File: src/rtl/plusarg_watchdog.sv
//------------------------------------------------------------------------------
// Module      : plusarg_watchdog
// Description : No-progress watchdog driven by a plusarg cycle limit.
//               It warns at 7/8 of the limit and trips with a sticky timeout.
//               Optional macro PLUSARG_WATCHDOG_FATAL_EN ends simulation on trip.
// Revision    : 1.0 - initial release
//------------------------------------------------------------------------------
`default_nettype none

module plusarg_watchdog #(
  parameter int WIDTH = 32
) (
  input  logic             clock,
  input  logic             reset_n,
  input  logic [31:0]      limit,
  input  logic             enable,
  input  logic             kick,
  input  logic             clear,
  output logic             armed,
  output logic             warn,
  output logic             timeout,
  output logic [WIDTH-1:0] count
);

  localparam logic [WIDTH-1:0] c_one = WIDTH'(1);

  typedef enum logic [1:0] {
    S_IDLE    = 2'd0,
    S_ARMED   = 2'd1,
    S_WARN    = 2'd2,
    S_TRIPPED = 2'd3
  } state_t;

  state_t           r_state;
  state_t           w_state_nxt;
  logic [WIDTH-1:0] r_count;
  logic [WIDTH-1:0] w_count_nxt;
  logic [WIDTH-1:0] w_count_inc;
  logic [WIDTH-1:0] r_lim;
  logic [WIDTH-1:0] r_warn_th;
  logic [WIDTH-1:0] w_lim_in;
  logic             w_load;

  assign w_lim_in    = WIDTH'(limit);
  assign w_count_inc = r_count + c_one;

  always_comb begin
    w_state_nxt = r_state;
    w_count_nxt = r_count;
    w_load      = 1'b0;
    case (r_state)
      S_IDLE: begin
        if (enable && (w_lim_in != '0)) begin
          w_state_nxt = S_ARMED;
          w_count_nxt = '0;
          w_load      = 1'b1;
        end
      end
      S_ARMED, S_WARN: begin
        if (!enable) begin
          w_state_nxt = S_IDLE;
          w_count_nxt = '0;
        end else if (kick) begin
          w_state_nxt = S_ARMED;
          w_count_nxt = '0;
        end else if (r_count == (r_lim - c_one)) begin
          // count freezes at lim_q-1 so it can never wrap
          w_state_nxt = S_TRIPPED;
        end else begin
          w_count_nxt = w_count_inc;
          if (w_count_inc >= r_warn_th) begin
            w_state_nxt = S_WARN;
          end
        end
      end
      S_TRIPPED: begin
        if (clear) begin
          w_state_nxt = S_IDLE;
          w_count_nxt = '0;
        end
      end
      default: begin
        w_state_nxt = S_IDLE;
        w_count_nxt = '0;
      end
    endcase
  end

  always_ff @(posedge clock or negedge reset_n) begin
    if (!reset_n) begin
      r_state   <= S_IDLE;
      r_count   <= '0;
      r_lim     <= '0;
      r_warn_th <= '0;
    end else begin
      r_state <= w_state_nxt;
      r_count <= w_count_nxt;
      if (w_load) begin
        r_lim     <= w_lim_in;
        // lim - lim/8 equals lim for lim < 8, so tiny limits never warn
        r_warn_th <= w_lim_in - (w_lim_in >> 3);
      end
    end
  end

  assign armed   = (r_state == S_ARMED) || (r_state == S_WARN);
  assign warn    = (r_state == S_WARN);
  assign timeout = (r_state == S_TRIPPED);
  assign count   = r_count;

`ifdef PLUSARG_WATCHDOG_FATAL_EN
`ifndef SYNTHESIS
  always @(posedge clock) begin
    if (reset_n && (r_state != S_TRIPPED) && (w_state_nxt == S_TRIPPED)) begin
      $display("[%0t] plusarg_watchdog: timeout lim_q=%0d state=%s",
               $time, r_lim, r_state.name());
      $fatal(1, "plusarg_watchdog: no progress within %0d cycles", r_lim);
    end
  end
`endif
`endif

endmodule

`default_nettype wire
File: config.mk
export PLATFORM = asap7
export DESIGN_NAME = plusarg_watchdog
export DESIGN_NICKNAME = d
export VERILOG_FILES = /design/src/rtl/plusarg_watchdog.sv
export SDC_FILE = /design/constraint.sdc
export NUM_CORES = 1
export LEC_CHECK = 0
export BUFFER_PORTS_ARGS = -buffer_cell BUFx2_ASAP7_75t_R
export CAP_MARGIN = 20
export CORE_ASPECT_RATIO = 0.9
export CORE_MARGIN = 2
export CORE_UTILIZATION = 50
export CORNER = BC
export CTS_CLUSTER_SIZE = 30
export DETAILED_ROUTE_END_ITERATION = 16
export PLACE_DENSITY = 0.78
export SLEW_MARGIN = 25
export SYNTH_ARGS = -nofsm -noshare
export SYNTH_HDL_FRONTEND = slang
export SYNTH_SLANG_ARGS = --single-unit
File: constraint.sdc
# times in ps, capacitances in fF
create_clock -name clock -period 480 [get_ports clock]
set_input_delay 96 -clock clock [delete_from_list [all_inputs] [get_ports clock]]
set_output_delay 96 -clock clock [all_outputs]
set_load 2 [all_outputs]
### Word level (Yosys, flattened, before mapping)

Index checks and enable logic that the tools add are counted.

| storage, ports and cells | value |
|---|---|
| bits in registers | 98 |
| input port bits | 37 |
| output and inout port bits | 35 |
| word-level logic and storage cells | 38 |

| operators by class | value |
|---|---|
| add/subtract/negate cells | 3 |
| $lt $le $gt $ge | 1 |
| equal/unequal tests | 8 |
| muxes and demuxes | 15 |
| reduce and logical (&&, ||, !) cells | 7 |

Operator list:

| kind | count |
|---|---|
| $mux W32 | 5 |
| $pmux W32 S3 | 1 |
| $add A32 B1 Y32 const B | 1 |
| $eq A32 B32 Y1 | 1 |
| $ge A32 B32 Y1 | 1 |
| $reduce_bool A32 Y1 | 1 |
| $sub A32 B1 Y32 const B | 1 |
| $sub A32 B29 Y32 | 1 |
| $mux W2 | 6 |
| $pmux W2 S3 | 1 |
| $reduce_and A3 Y1 | 2 |
| $ne A5 B5 Y1 const B | 1 |
| $eq A2 B2 Y1 const B | 2 |
| $ne A2 B2 Y1 const B | 2 |
| $ne A4 B4 Y1 const B | 1 |
| $eq A2 B1 Y1 const B | 1 |
| $logic_not A2 Y1 | 1 |
| $mux W1 | 2 |
| $reduce_or A2 Y1 | 1 |
| $logic_and A1 B1 Y1 | 1 |
| $logic_or A1 B1 Y1 | 1 |

### Longest topological paths before layout

Gate-level depths: netlist (run 1).

| logic depth | value |
|---|---|
| depth in word-level cells | 7 |
| mapped depth | 13 |
| depth with buffers taken out | 13 |

### Least setup slack after synthesis (run 1)

OpenSTA, ideal clock, no wires.

| timing path | value |
|---|---|
| kind | input-to-reg |
| from | in limit[3] |
| to | reg r_warn_th[26] |
| setup time | 14.8 ps |
| arrival time | 350.6 ps |
| required time | 465.2 ps |
| setup slack | 114.7 ps |
| stages | 12 |
| buffers on the path | 1 |
| cell sequence | BUFx2 > AND2x2 > FAx1 > AND2x2 > AO221x1 > AO32x1 > AO211x2 > AO21x1 > AO21x1 > AO221x1 > XOR2x2 > AO21x1 |

| on the way | value |
|---|---|
| word-level cells in the longest chain between the ends | 4 |
| elaborated cells on any way between the ends | 5 |
| those cells by class | add/sub (1); mux (2); reduce/logical (2) |

RTL lines:

| what | line | text |
|---|---|---|
| start, declared | 15 | `input logic [31:0] limit,` |
| parallel branches: the longest is 4 deep, another holds $sub A32 B29 Y32 | -- |  |
| end signal, assigned | 101 | `r_warn_th <= w_lim_in - (w_lim_in >> 3);` |
| end, declared | 40 | `logic [WIDTH-1:0] r_warn_th;` |

Parallel ways; which one is timed is not known.
A chain may end at the register's enable or synchronous reset.

### Worst setup path after layout (run 1)

| timing path | value |
|---|---|
| from | reg r_lim[2] |
| to | reg r_count[27], in the netlist count[27] |

| on the way | value |
|---|---|
| word-level cells in the longest chain between the ends | 4 |

RTL lines:

| what | line | text |
|---|---|---|
| start, declared | 39 | `logic [WIDTH-1:0] r_lim;` |
| start signal, assigned | 99 | `r_lim <= w_lim_in;` |
| $sub A32 B1 Y32 | 66 | `end else if (r_count == (r_lim - c_one)) begin` |
| $eq A32 B32 Y1 | 66 |  |
| $ne A4 B4 Y1 (no source line) | -- |  |
| $reduce_and A3 Y1 (no source line) | -- |  |
| end signal, assigned | 97 | `r_count <= w_count_nxt;` |
| end, declared | 36 | `logic [WIDTH-1:0] r_count;` |

Every way passes these cells.

==> results of run 1 <==
==> cells by family (layout without fill, tap and decap cells) <==
group           Yosys count  in the layout  synth area share
compound gates          323            323             0.246
xor+xnor                112            112             0.123
fa+ha+maj                29             29            0.0265
buf+inv                 196            213            0.0788
flops                    98             98             0.254
other cells               1             98          0.000299
simple gates            417            417             0.272
==> synth_stat cells (all sizes together) (2+ instances only) <==
cell type,count,area share
BUF,85,0.046
AND4,32,0.023
OAI21,24,0.019
AO21,140,0.084
AOI221,4,0.0056
AOI22,7,0.0070
OR4,22,0.015
MAJ,28,0.025
DFFASRHQN,98,0.25
XOR2,35,0.038
AO32,8,0.0064
AND3,37,0.022
NAND2,49,0.029
AO22,10,0.0090
OA211,15,0.012
INV,111,0.033
OR3,39,0.024
AO221,16,0.016
OR5,14,0.011
AOI21,15,0.012
NOR3,7,0.0077
AND5,18,0.017
AND2,106,0.064
XNOR2,77,0.084
OA21,60,0.042
NOR2,66,0.039
NAND3,8,0.0088
AO211,4,0.0064
AOI211,2,0.0024
OR2,19,0.011
OA31,6,0.0090
AO31,6,0.0096
AO33,3,0.0030
OA22,2,0.0020
==> cell type report <==
cell class	instances	area share
Multi-Input combinational cell	881	0.627
Clock inverter	3	0.00159
Sequential cell	98	0.238
Tie cell	98	0.0275
Tap cell	118	0.0221
Inverter	111	0.0311
Clock buffer	13	0.0101
Timing Repair Buffer	86	0.0427
==> worst max-delay path, stage by stage (launching register included) <==
cell	delay, ps
DFFASRHQNx1	61
AND4x2	47
AND3x1	54
AND4x1	42
OA21x2	23
AND4x1	22
AND4x1	22
AND4x1	30
AO21x1	42
BUFx3	31
AO21x1	18
OA21x2	16
==> layer usage <==
layer | global-route usage | vias up
M7 | 0 | -
M6 | 0 | 0
M5 | 0.0120 | 0
M4 | 0.0171 | 60
M3 | 0.164 | 791
M2 | 0.230 | 6184
M1 | - | 4217
==> report_power, final <==
part	switching [mW]	leakage [nW]	total, mW	internal [mW]
Sequential	0.170	10.8	0.584	0.415
Clock	0.106	1.44	0.190	0.0842
Combinational	0.499	79.9	1.09	0.587
==> stage by stage <==
stage               setup slack [ps]  area (µm²)
floorplan                        115         151
global placement                66.9         154
detailed placement              59.3         154
CTS                             55.2         156
global route                    41.7         156
finish                          51.4         156
==> sequential cells by signal, indices dropped and copies added, names as in the netlist <==
name       flops
count         32
r_lim         32
r_state        2
r_warn_th     32
==> worst min-delay path by stage <==
stage / end
final: r_warn_th[1]
after global routing: r_warn_th[1]
after CTS: r_warn_th[1]
after detailed placement: r_warn_th[1]
after global placement: r_warn_th[1]
after floorplan: r_warn_th[1]
==> impl_metrics.ini, run 1 <==
[outcome]
status = finished, final reports clean

[sta]
finalSetupTns_ps = 0
hold_violations = 0
max_clock_freq_mhz = 2330
relSlewSlack = 0.407
setup_violations = 0
rsz0062_at_grt = no
finalCriticalPeriod_ps = 429
tightest_slew_ps = 190
whs_ps = 44.1
finalMaxSlewViolations = 0
fin_skew_ps = 3.80
fin_crit_sh = 0.893

[global_route]
grt_pass1_wl_um = 5070
grt_start_max_net_pins = 53
grt_overflow = 0
grt_usage = 0.0867
grt_pass1_vias = 9567

[die]
fp.dieArea_um2 = 446
rows = 59
die_y_um = 20.2
core_area_um2 = 286
start_util = 0.511
ios = 72
die_w_um = 22.0

[clock_tree]
cts-resized-gates = 0
path_clk_slew_ps = 22
hold_buffers = 0
cts_tree = built
clockRootBuffer = BUFx4
h-tree-depth = 3
cts_setup_buffers = 0
clock_path_buffers = 2
cts.sinks = 98
cts_made_buffers = 9
insertion_delay_ps = 51

[setup_path]
r2r_cells = 11
critPathMaxFanout = 15
critPathCapture = count[27]
worst_ep_required_time_ps = 518
cp-start-kind = flop
startpoint = r_lim[2]
r2r_end = count[27]
r2r-start = r_lim[2]
r2r_slack_ps = 51
critPathCaptureType = flop
crit_type = reg2reg
arrival_ps = 466

[place]
gp_congestion = 0.556
portBuffers = 71
hpwl_um = 2620
dp.cells = 1392

[route]
vias = 11252
drcViolationCount = 0
dr_wl_m3_um = 1520
drtPass1Iterations = 4
wl_um = 3300
routed-wl-m4_um = 414
wl_per_cell_um = 2.34
ant_nets = 0
top_layer = M5
drt-initial-drc-count = 400
via_per_inst = 7.99
wl_m2_um = 1310

[min_path]
holdCritPathClass = reg2reg
holdCritStartpoint = r_warn_th[1]
whs_path_depth = 1

[layout]
area_growth_syn_to_layout_pct = 6.49
layout.cells.most_common_list = AO21x1 (140), INVx1 (111), AND2x2 (105)
regArea_um2 = 37.1
final-instance-count-excl-fill = 1408
multi_input_area_um2 = 97.7
drive_gt1_frac = 0.365
final_common_cell = AO21x1
utilization = 0.544
n_antenna_cell = 0
nFillCells = 1556
final_nets = 1323

[power]
p_total_mw = 1.86
irDropWorstVdd_mv = 2.93
powerDensity_mw_per_mm2 = 11900
p_leak_nw = 92.1

[job]
drv_cap = 0

[yosys]
yosysSeqAreaShare = 0.254
syn_area_per_cell_um2 = 0.124
ys_ff_latch = 98
netlist_area_um2 = 146
ys.flop_type = DFFASRHQNx1
syn_inst = 1176
async_flop_share = 1.00
synthDistinctLibCells = 44
yosysWarnings = 1
No activity file was read; power rests on OpenSTA's default activity.
==> run 2, diff against run 1 <==
HOLD_SLACK_MARGIN = 6.0   (was unset)
RECOVER_POWER = 25   (was unset)
==> run 2 against run 1 <==
- register-to-register slack about the same
- utilization about the same
- maximum frequency about the same
- combinational power about the same
- first-iteration DRC count decreased by 8.3%
- design area about the same
- wire length increased by 0.42%
- largest cell class unchanged
==> impl_metrics.ini, run 2 (synthesis gave the netlist of run 1 again) <==
[clock_tree]
hold_buffers = 0
cts_setup_buffers = 0
cts.sinks = 98
insertion_delay_ps = 50
cts-resized-gates = 0
cts_tree = built
clock_path_buffers = 2
h-tree-depth = 3
cts_made_buffers = 9
path_clk_slew_ps = 22
clockRootBuffer = BUFx4

[sta]
relSlewSlack = 0.385
hold_violations = 0
rsz0062_at_grt = no
max_clock_freq_mhz = 2330
finalSetupTns_ps = 0
fin_skew_ps = 3.76
finalCriticalPeriod_ps = 428
setup_violations = 0
finalMaxSlewViolations = 0
fin_crit_sh = 0.893
tightest_slew_ps = 197

[place]
postPlaceCellArea_um2 = 154
gp_congestion = 0.556
portBuffers = 71
hpwl_um = 2620

[layout]
utilization = 0.544
layout.cells.most_common_list = AO21x1 (140), INVx1 (111), AND2x2 (105)
drive_gt1_frac = 0.365
fin_area_um2 = 156
area_growth_syn_to_layout_pct = 6.44
n_antenna_cell = 0
final_nets = 1323
final_common_cell = AO21x1

[power]
p_sw_frac = 0.416
clkPwrFrac = 0.102
intPower_mw = 1.09
combPwrFrac = 0.584
p_seq_frac = 0.314
irDropWorstVdd_mv = 2.93
p_total_mw = 1.86
netSwitchingPower_mw = 0.774
p_leak_nw = 92.0
powerDensity_mw_per_mm2 = 11900

[route]
wl_um = 3310
drcViolationCount = 0
drt-initial-drc-count = 367
wl_per_cell_um = 2.35
vias = 11198
drtPass1Iterations = 4
ant_nets = 0
via_per_inst = 7.95

[global_route]
grt_overflow = 0
grt_pass1_wl_um = 5070
grt_start_max_net_pins = 53
grt_usage = 0.0867
grt_pass1_vias = 9567

[setup_path]
critPathCaptureType = flop
worst_ep_required_time_ps = 518
crit_type = reg2reg
critPathMaxFanout = 15
arrival_ps = 466
cp-start-kind = flop

[die]
fp.dieArea_um2 = 446
start_util = 0.511
die_w_um = 22.0
core_area_um2 = 286
rows = 59
ios = 72
die_y_um = 20.2

[outcome]
status = finished, final reports clean

[job]
drv_cap = 0

[min_path]
holdCritPathClass = reg2reg
run 2: cell types whose count changed in the layout (fill, tap and decap cells not counted):
cell,previous run,this run
BUFx6f,3,2
BUFx2,72,73
run 2: area by class of cell:
| class | instances | area [µm²] |
|---|---|---|
| tie | 98 | 4.29 |
| clock inverter | 3 | 0.248 |
| tap | 118 | 3.44 |
| clock buffer | 13 | 1.57 |
| fill | 1556 | 131 |
| sequential | 98 | 37.1 |
| inverter | 111 | 4.86 |
| timing repair buffer | 86 | 6.59 |
| multi-input combinational | 881 | 97.7 |
run 2: final timing paths:
check,startpoint,endpoint,slack (ps),cells after the start
max reg2reg,r_lim[2],count[27],52,11
max,r_lim[2],count[27],52,11
min in group asynchronous,reset_n,count[7],66,1
min,r_warn_th[1],r_warn_th[1],44,1
min reg2reg,r_warn_th[1],r_warn_th[1],44,1
max in group asynchronous,reset_n,r_lim[23],292,2
run 2: metrics by stage:
step           std cells  setup slack [ps]  hold WS (ps)
4_1_cts             1408              55.2          43.1
3_3_place_gp        1392              66.9          41.8
3_5_place_dp        1392              59.3          42.7
5_1_grt             1408              41.7          45.4
2_1_floorplan       1273               115          39.7
6_report            1408              51.6          44.1
run 2: power by group through the flow:
stage               Combinational, mW  Sequential (mW)  Clock [mW]
detailed placement               1.08            0.589           0
global placement                 1.07            0.586           0
global route                     1.13            0.593       0.199
CTS                              1.08            0.581       0.191
floorplan                        1.02            0.539           0
finish                           1.09            0.584       0.190
run 2: per-layer routing:
layer,wire [µm],vias to the layer above,GRT usage
M1,-,4217,-
M2,1320,6135,0.230
M3,1520,778,0.164
M4,406,68,0.0171
M5,59,0,0.0120
M6,0,0,0
M7,0,-,0
run 2: critical path: stages, from the launching register on:
cell	delay, ps
DFFASRHQNx1	61
AND4x2	47
AND3x1	54
AND4x1	42
OA21x2	23
AND4x1	22
AND4x1	22
AND4x1	30
AO21x1	42
BUFx3	32
AO21x1	18
OA21x2	16
==> run 3, diff against run 2 <==
CTS_BUF_LIST = BUFx16f_ASAP7_75t_R   (was unset)
clock period = 450 ps   (was 480 ps; I/O delays follow)
==> run 3 against run 2 <==
- clock skew is 2.4 ps higher
- register-to-register slack worse by 17 ps
- first-iteration DRC count down 12%
- sequential share of layout area decreased by 0.39 points
- global-route usage is 0.11 points higher
- die area is the same
- setup slack worse by 17 ps
- maximum frequency increased by 3.1%
- total power grew 14%
- wire length up 0.24%
- via count grew 0.63%
- utilization grew 0.91 points
- largest cell class unchanged
- highest routed layer unchanged
==> impl_metrics.ini, run 3 (synthesis gave the netlist of run 1 again) <==
[layout]
nFillCells = 1553
final_common_cell = AO21x1
n_antenna_cell = 0
area_growth_syn_to_layout_pct = 8.22
drive_gt1_frac = 0.370
layout.cells.most_common_list = AO21x1 (140), INVx1 (111), AND2x2 (105)
fin_area_um2 = 158
final_nets = 1333

[setup_path]
path_common_cell = AND4x1
cp-start-kind = flop
crit_chain = AND4x2 > AND3x1 > AND4x1 > OA21x2 > AND4x1 > AND4x1 > AND4x1 > AO21x1 > BUFx6f > OA21x2 > AO21x1
slowest_delay_ps = 56
crit_buf_inv = 1
path_delay_family = simple AND/OR/NAND/NOR gates
crit_type = reg2reg
worst_ep_required_time_ps = 474
arrival_ps = 440
critPathCaptureType = flop
critPathMaxFanout = 38
slowest_stage = DFFASRHQNx1

[die]
die_y_um = 20.2
core_area_um2 = 286
start_util = 0.511
fp.dieArea_um2 = 446
rows = 59
ios = 72
die_w_um = 22.0

[global_route]
grt_usage = 0.0879
grt_pass1_wl_um = 5130
grt_overflow = 0
grt_start_max_net_pins = 47
grt_pass1_vias = 9665

[sta]
max_clock_freq_mhz = 2410
relSlewSlack = 0.616
setup_violations = 0
finalMaxSlewViolations = 0
hold_violations = 0
rsz0062_at_grt = no
tightest_slew_ps = 123
fin_skew_ps = 6.15
finalSetupTns_ps = 0
finalCriticalPeriod_ps = 416
fin_crit_sh = 0.924

[power]
irDropWorstVdd_mv = 4.53
powerDensity_mw_per_mm2 = 13400
p_leak_nw = 95.6
combPwrFrac = 0.548
netSwitchingPower_mw = 0.856
clkPwrFrac = 0.156
p_seq_frac = 0.296
p_sw_frac = 0.404
intPower_mw = 1.26

[clock_tree]
cts.sinks = 98
cts_made_buffers = 9
hold_buffers = 0
cts_setup_buffers = 0
clock_path_buffers = 2
h-tree-depth = 3
insertion_delay_ps = 41
cts-resized-gates = 0
path_clk_slew_ps = 11
cts_tree = built
clockRootBuffer = BUFx16f

[route]
wl_m2_um = 1300
dr_wl_m3_um = 1550
wl_per_cell_um = 2.34
wl_um = 3320
drcViolationCount = 0
vias = 11268
via_per_inst = 7.95
drtPass1Iterations = 4
drt-initial-drc-count = 322
ant_nets = 0
routed-wl-m4_um = 416

[place]
gp_congestion = 0.556
portBuffers = 71
postPlaceCellArea_um2 = 155
hpwl_um = 2620

[outcome]
status = finished, final reports clean

[job]
drv_cap = 0

[min_path]
holdCritPathClass = reg2reg
run 3: path summary, 6_finish.rpt:
check                      depth (start not counted)  slack, ps      endpoint          from
max                                               11         34      count[6]      r_lim[2]
min                                                1         43  r_warn_th[1]  r_warn_th[1]
max reg2reg                                       11         34      count[6]      r_lim[2]
min reg2reg                                        1         43  r_warn_th[1]  r_warn_th[1]
max in group asynchronous                          2        286     r_lim[25]       reset_n
min in group asynchronous                          1         72      count[4]       reset_n
run 3: stage by stage:
stage | std cells | hold slack (ps) | utilization | power, mW | setup WS (ps)
2_1_floorplan | 1273 | 39.7 | - | 1.67 | 90.7
3_3_place_gp | 1402 | 41.6 | 0.541 | 1.77 | 59.2
3_5_place_dp | 1402 | 43.2 | 0.541 | 1.78 | 56.1
4_1_cts | 1418 | 43.4 | 0.553 | 2.11 | 51.8
5_1_grt | 1418 | 45.1 | 0.553 | 2.18 | 25.2
6_report | 1418 | 43.1 | 0.553 | 2.12 | 34.3
run 3: worst register-to-register path: cells and delay by family (launching register included):
| family | cells | stage delay, ps |
|---|---|---|
| buffers and inverters | 1 | 20 |
| AND/OR/NAND/NOR | 6 | 221 |
| AO/OA/AOI/OAI | 4 | 103 |
| flip-flops | 1 | 56 |
run 3: power by group through the flow:
stage                     clock [mW]  combinational, mW  sequential [mW]
after floorplan                    0               1.09            0.575
after global placement             0               1.14            0.625
after detailed placement           0               1.15            0.627
after CTS                      0.330               1.16            0.623
after global routing           0.340               1.21            0.635
final                          0.330               1.16            0.627
run 3: per-layer routing:
layer  up-vias  part of all wire  global-route usage
M2        6164              0.39               0.227
M6           0                 0                   0
M5           0             0.017              0.0144
M1        4237                 -                   -
M7           -                 0                   0
M4          62              0.13              0.0204
M3         805              0.47               0.166
run 3: final cells by class:
cell class | instances | area [µm²] | area share
multi-input combinational | 881 | 97.7 | 0.617
sequential | 98 | 37.1 | 0.235
timing repair buffer | 96 | 7.58 | 0.0479
inverter | 111 | 4.86 | 0.0307
tie | 98 | 4.29 | 0.0271
tap | 118 | 3.44 | 0.0217
clock buffer | 9 | 2.89 | 0.0182
clock inverter | 7 | 0.539 | 0.00341
